`src/rtl/uart_pkg.sv`:
```
`default_nettype none
// ============================================================================
//  Module      : uart_pkg
//  Description : Shared UART constants and the transmit-queue dispatch states.
//  Revision    : 1.0 - initial release
// ============================================================================
package uart_pkg;

    localparam int UART_DATA_W = 8;

    typedef enum logic [1:0] {
        ST_IDLE = 2'd0,
        ST_ACK  = 2'd1,
        ST_DONE = 2'd2
    } txq_state_e;

endpackage
`default_nettype wire

```
`src/rtl/uart_txq_fifo.sv`:
```
`default_nettype none
// ============================================================================
//  Module      : uart_txq_fifo
//  Description : Byte FIFO with pointers, occupancy count and synchronous flush.
//  Revision    : 1.0 - initial release
// ============================================================================
module uart_txq_fifo
    import uart_pkg::*;
#(
    parameter int DEPTH  = 16,
    parameter int ADDR_W = 4
) (
    input  logic                   tx_clk,
    input  logic                   rst_n,
    input  logic                   flush,
    input  logic                   push,
    input  logic                   pop,
    input  logic [UART_DATA_W-1:0] wr_data,
    output logic [UART_DATA_W-1:0] rd_data,
    output logic [ADDR_W:0]        count,
    output logic                   empty,
    output logic                   full
);

    localparam logic [ADDR_W-1:0] PTR_ONE = ADDR_W'(1);
    localparam logic [ADDR_W:0]   CNT_ONE = (ADDR_W + 1)'(1);
    localparam logic [ADDR_W:0]   CNT_MAX = (ADDR_W + 1)'(DEPTH);

    logic [UART_DATA_W-1:0] mem_q [DEPTH];
    logic [ADDR_W-1:0]      wr_ptr_q, wr_ptr_d;
    logic [ADDR_W-1:0]      rd_ptr_q, rd_ptr_d;
    logic [ADDR_W:0]        count_q, count_d;

    always_comb begin
        wr_ptr_d = wr_ptr_q;
        rd_ptr_d = rd_ptr_q;
        count_d  = count_q;
        if (flush) begin
            wr_ptr_d = '0;
            rd_ptr_d = '0;
            count_d  = '0;
        end else begin
            if (push) wr_ptr_d = wr_ptr_q + PTR_ONE;
            if (pop)  rd_ptr_d = rd_ptr_q + PTR_ONE;
            case ({push, pop})
                2'b10:   count_d = count_q + CNT_ONE;
                2'b01:   count_d = count_q - CNT_ONE;
                default: count_d = count_q;
            endcase
        end
    end

    always_ff @(posedge tx_clk or negedge rst_n) begin
        if (!rst_n) begin
            wr_ptr_q <= '0;
            rd_ptr_q <= '0;
            count_q  <= '0;
        end else begin
            wr_ptr_q <= wr_ptr_d;
            rd_ptr_q <= rd_ptr_d;
            count_q  <= count_d;
        end
    end

    // Storage carries no reset; only entries below count are ever read.
    always_ff @(posedge tx_clk) begin
        if (push && !flush) mem_q[wr_ptr_q] <= wr_data;
    end

    assign rd_data = mem_q[rd_ptr_q];
    assign count   = count_q;
    assign empty   = (count_q == '0);
    assign full    = (count_q == CNT_MAX);

endmodule
`default_nettype wire

```
`src/rtl/uart_tx_queue.sv`:
```
`default_nettype none
// ============================================================================
//  Module      : uart_tx_queue
//  Description : Byte queue and dispatcher feeding the UART transmitter.
//                Define UART_TXQ_STATS_EN to build the sent/timeout counters.
//  Revision    : 1.0 - initial release
// ============================================================================
module uart_tx_queue
    import uart_pkg::*;
#(
    parameter int DEPTH       = 16,
    parameter int ADDR_W      = 4,
    parameter int ACK_TIMEOUT = 8
) (
    input  logic                   tx_clk,
    input  logic                   rst_n,
    input  logic [UART_DATA_W-1:0] wr_data,
    input  logic                   wr_valid,
    output logic                   wr_ready,
    input  logic                   flush,
    output logic [UART_DATA_W-1:0] tx_data,
    output logic                   tx_start,
    input  logic                   tx_busy,
    output logic [ADDR_W:0]        count,
    output logic                   empty,
    output logic                   full,
    output logic                   overflow,
    output logic [15:0]            sent_cnt,
    output logic [15:0]            timeout_cnt
);

    localparam int               TMO_W    = $clog2(ACK_TIMEOUT + 1);
    localparam logic [TMO_W-1:0] TMO_LAST = TMO_W'(ACK_TIMEOUT - 1);
    localparam logic [TMO_W-1:0] TMO_ONE  = TMO_W'(1);

    txq_state_e             state_q, state_d;
    logic [TMO_W-1:0]       tmo_q, tmo_d;
    logic [UART_DATA_W-1:0] tx_data_q, tx_data_d;
    logic                   tx_start_q, tx_start_d;
    logic                   overflow_q, overflow_d;
    logic                   push, pop, ack_expired;
    logic [UART_DATA_W-1:0] fifo_rd_data;

    assign wr_ready    = !full && !flush;
    assign push        = wr_valid && wr_ready;
    assign ack_expired = (state_q == ST_ACK) && !tx_busy && (tmo_q == TMO_LAST);

    uart_txq_fifo #(
        .DEPTH  (DEPTH),
        .ADDR_W (ADDR_W)
    ) u_fifo (
        .tx_clk  (tx_clk),
        .rst_n   (rst_n),
        .flush   (flush),
        .push    (push),
        .pop     (pop),
        .wr_data (wr_data),
        .rd_data (fifo_rd_data),
        .count   (count),
        .empty   (empty),
        .full    (full)
    );

    always_comb begin
        state_d    = state_q;
        tmo_d      = tmo_q;
        tx_data_d  = tx_data_q;
        tx_start_d = 1'b0;
        pop        = 1'b0;
        case (state_q)
            ST_IDLE: begin
                // Flush wins over a dispatch on the same edge.
                if (!empty && !tx_busy && !flush) begin
                    pop        = 1'b1;
                    tx_data_d  = fifo_rd_data;
                    tx_start_d = 1'b1;
                    tmo_d      = '0;
                    state_d    = ST_ACK;
                end
            end
            ST_ACK: begin
                if (tx_busy)          state_d = ST_DONE;
                else if (ack_expired) state_d = ST_IDLE;
                else                  tmo_d   = tmo_q + TMO_ONE;
            end
            ST_DONE: begin
                if (!tx_busy) state_d = ST_IDLE;
            end
            default: state_d = ST_IDLE;
        endcase
        overflow_d = flush ? 1'b0 : (overflow_q || (wr_valid && !wr_ready));
    end

    always_ff @(posedge tx_clk or negedge rst_n) begin
        if (!rst_n) begin
            state_q    <= ST_IDLE;
            tmo_q      <= '0;
            tx_data_q  <= '0;
            tx_start_q <= 1'b0;
            overflow_q <= 1'b0;
        end else begin
            state_q    <= state_d;
            tmo_q      <= tmo_d;
            tx_data_q  <= tx_data_d;
            tx_start_q <= tx_start_d;
            overflow_q <= overflow_d;
        end
    end

    assign tx_data  = tx_data_q;
    assign tx_start = tx_start_q;
    assign overflow = overflow_q;

`ifdef UART_TXQ_STATS_EN
    logic [15:0] sent_cnt_q, sent_cnt_d;
    logic [15:0] timeout_cnt_q, timeout_cnt_d;

    always_comb begin
        sent_cnt_d    = sent_cnt_q;
        timeout_cnt_d = timeout_cnt_q;
        if (pop && sent_cnt_q != 16'hFFFF)            sent_cnt_d    = sent_cnt_q + 16'd1;
        if (ack_expired && timeout_cnt_q != 16'hFFFF) timeout_cnt_d = timeout_cnt_q + 16'd1;
    end

    always_ff @(posedge tx_clk or negedge rst_n) begin
        if (!rst_n) begin
            sent_cnt_q    <= '0;
            timeout_cnt_q <= '0;
        end else begin
            sent_cnt_q    <= sent_cnt_d;
            timeout_cnt_q <= timeout_cnt_d;
        end
    end

    assign sent_cnt    = sent_cnt_q;
    assign timeout_cnt = timeout_cnt_q;
`else
    assign sent_cnt    = 16'h0000;
    assign timeout_cnt = 16'h0000;
`endif

endmodule
`default_nettype wire

```
`config.mk`:
```
export PLATFORM = asap7
export DESIGN_NAME = uart_tx_queue
export DESIGN_NICKNAME = d
export VERILOG_FILES = /design/src/rtl/uart_pkg.sv /design/src/rtl/uart_txq_fifo.sv /design/src/rtl/uart_tx_queue.sv
export SDC_FILE = /design/constraint.sdc
export NUM_CORES = 1
export LEC_CHECK = 0
export ABC_AREA = 1
export ABC_CLOCK_PERIOD_IN_PS = 492
export BUFFER_PORTS_ARGS = -buffer_cell BUFx3_ASAP7_75t_R
export CORE_ASPECT_RATIO = 1.4
export CORE_MARGIN = 3
export CORE_UTILIZATION = 55
export CORNER = TC
export DETAILED_ROUTE_END_ITERATION = 10
export GPL_ROUTABILITY_DRIVEN = 0
export PLACE_DENSITY = 0.84
export SLEW_MARGIN = 20
export SYNTH_ARGS = -nofsm -noshare
export SYNTH_HDL_FRONTEND = slang
export SYNTH_SLANG_ARGS = --single-unit
```
`constraint.sdc`:
```
# times in ps, capacitances in fF
create_clock -name tx_clk -period 492 [get_ports tx_clk]
set_clock_uncertainty 10 [all_clocks]
set_input_delay 73.8 -clock tx_clk [delete_from_list [all_inputs] [get_ports tx_clk]]
set_output_delay 73.8 -clock tx_clk [all_outputs]
set_load 1 [all_outputs]
```
==> reports/qor.yml <==
outcome: "complete, but fails checks"
violations: "negative hold slack"
wl_per_cell_microns: 1.96
via_count: 7658
fin_tns_setup_ps: 0
cts.clk_slew.worst_paths_ps: 18
grt_util_all_layers_pct: 6.17
io_pins: 63
dpl.hpwl_microns: 1550
wl_m2_microns: 834
syn2layout_area_growth_pct: 5.10
filler_cell_count: 1097
r2r_cells: 9
ys_warn_count: 1
diodes: 0
synth.distinct_cells: 30
yosysSeqAreaShare_pct: 39.5
slew_violations: 0
fin_area_sq_um: 129
mappedNetlistArea_sq_um: 122
hp-class: "primary input to asynchronous set/reset pin"
avgViaCountPerCell: 6.74
rrSetupSlack_ps: 92
utilization_pct: 59.2
post_dp_cell_area_sq_um: 122
slowest_delay_ps: 85
post-route-drc-count: 0
dr_wl_m3_microns: 1130
hold_viol: 1
cts_setup_buffers: 0
synth_seq_cells: 157
ys.flop_type: "DFFHQNx1"
vdd_drop_max_mv: 2.98
dieWidth_microns: 18.6
path_cells: "NAND2x1 > NOR2x2 > AOI21x1 > OAI21x1 > FAx1 > FAx1 > XOR2x2 > XOR2x2 > OAI22x1"
area.sequential_sq_um: 48.3
core_sq_um: 217
drive_gt1_share_pct: 20.6
synthCells: 975
initial_core_util_pct: 56.3
cp_slowest_cell: "DFFASRHQNx1"
dr_wl_m4_microns: 222
cts_root_buffer: "BUFx4"
slew_headroom_pct: 35.6
grt_overflow_total: 0
multi_input_area_sq_um: 57.0
grt_max_degree: 70
wl_microns: 2220
final_common_cell: "INVx1"
fin_crit_ps: 400
drv_cap: 0
grt_pass1_vias: 6950
htree_levels: 4
die-area_sq_um: 440
clock.fmax_mhz: 2500
holdBufCountCts: 2
holdWs_ps: -0.453
avgSynthCellArea_sq_um: 0.126
cellPowerDensity_nw_per_um2: 10500
portBuffers: 30
path_max_fanout: 7
worstSetupEndpoint: "u_fifo.count[3]"
crit_start: "u_fifo.count[0]"
r2r-end: "u_fifo.count[3]"
num_rows: 64
critPathKind: "flop to flop"
final.period_utilization_pct: 81.4
dr.pass1.iters: 4
reg2reg_from: "u_fifo.count[0]"
clkSinkCount: 157
ctsResizeCount: 0
die_h_microns: 23.7
cts_buffers: 17
fin_nets: 1011
rsz0062_at_grt: "no"
p_leak_nw: 108
first_iter_violations: 113
ant_nets: 0
worstPathArrival_ps: 454
cts_tree: "done"
synthArstFlopShare_pct: 18.5
start_kind: "flop"
critPathCaptureType: "flop"
cp_data_required_time_ps: 546
layout_common_cells: "160 x INVx1, 134 x OAI21x1, 131 x NAND2x1"
setup_violations: 0
clockBufferDepth: 2
tightestPinTransition_ps: 206
clkLatencyLatePin_ps: 85
grt_pass1_wl_microns: 3540
highest-signal-layer: "M6"
per-stage QoR:
step | std cells | hold slack, ps | setup WS [ps] | total power, mW
finish | 1137 | -0.453 | 91.7 | 1.36
global route | 1137 | 0.0976 | 79.5 | 1.40
CTS | 1131 | 0.255 | 92.2 | 1.36
detailed placement | 1097 | 45.9 | 91.4 | 0.989
global placement | 1097 | 44.5 | 99.8 | 0.984
floorplan | 1034 | 42.6 | 110 | 0.934
power breakdown:
group	switching, mW	internal [mW]	total [mW]	leakage [nW]
Combinational	0.251	0.209	0.460	66.5
Sequential	0.0388	0.480	0.519	33.4
Clock	0.154	0.223	0.378	8.55
Total	0.444	0.913	1.36	108
Yosys cell counts (all sizes together), types with 7 or more instances:
| cell type | count | area share, % |
|---|---|---|
| AOI221 | 8 | 1.3 |
| DFFHQN | 128 | 30 |
| BUF | 102 | 8.1 |
| AO21 | 63 | 4.5 |
| DFFASRHQN | 29 | 9.0 |
| OAI21 | 134 | 13 |
| OR4 | 15 | 1.3 |
| AOI21 | 14 | 1.3 |
| INV | 162 | 5.8 |
| OA21 | 95 | 7.9 |
| NAND2 | 149 | 12 |
| NOR2 | 43 | 3.1 |
| AND2 | 7 | 0.50 |
registers in the layout, indices dropped and copies added, names as in the netlist:
name	count
tmo_q	4
state_q	2
u_fifo.mem_q	128
u_fifo.wr_ptr_q	4
tx_start	1
u_fifo.rd_ptr_q	4
overflow	1
u_fifo.count	5
tx_data	8
cells by family after synthesis:
kind of cell / share of synthesized area [%]
other cells: 0.0714
fa+ha+maj: 0.333
simple gates: 17.2
buf+inv: 13.9
compound gates: 28.7
xor+xnor: 0.393
flops: 39.5
metal layers:
layer | global-route usage, % | vias up
M7 | 0 | -
M6 | 0 | 0
M5 | 1.50 | 2
M4 | 1.60 | 37
M3 | 12.9 | 419
M2 | 13.7 | 4164
M1 | - | 3036
worst min-delay path by stage:
stage          startpoint                   to  slack [ps]
2_1_floorplan       rst_n             overflow          43
3_3_place_gp     tmo_q[3]             tmo_q[3]          44
3_5_place_dp     tmo_q[3]             tmo_q[3]          46
4_1_cts             rst_n             tx_start         0.3
5_1_grt        wr_data[6]  u_fifo.mem_q[15][6]         0.1
6_report            rst_n             tx_start        -0.5
final cells by class:
| class | instances | area share (%) |
|---|---|---|
| well taps | 128 | 2.90 |
| inverters | 162 | 5.53 |
| multi-input cells | 552 | 44.3 |
| clock buffers | 24 | 3.93 |
| repair buffers | 45 | 2.97 |
| tie cells | 61 | 2.07 |
| clock inverters | 8 | 0.770 |
| flip-flops and latches | 157 | 37.5 |
worst max-delay path, delay by kind of cell (launching register included):
family          cells  cell delay [ps]
flops               1               85
simple gates        2               51
fa+ha+maj           2               93
xor+xnor            2               71
compound gates      3               68
No activity file was read; power rests on OpenSTA's default activity.
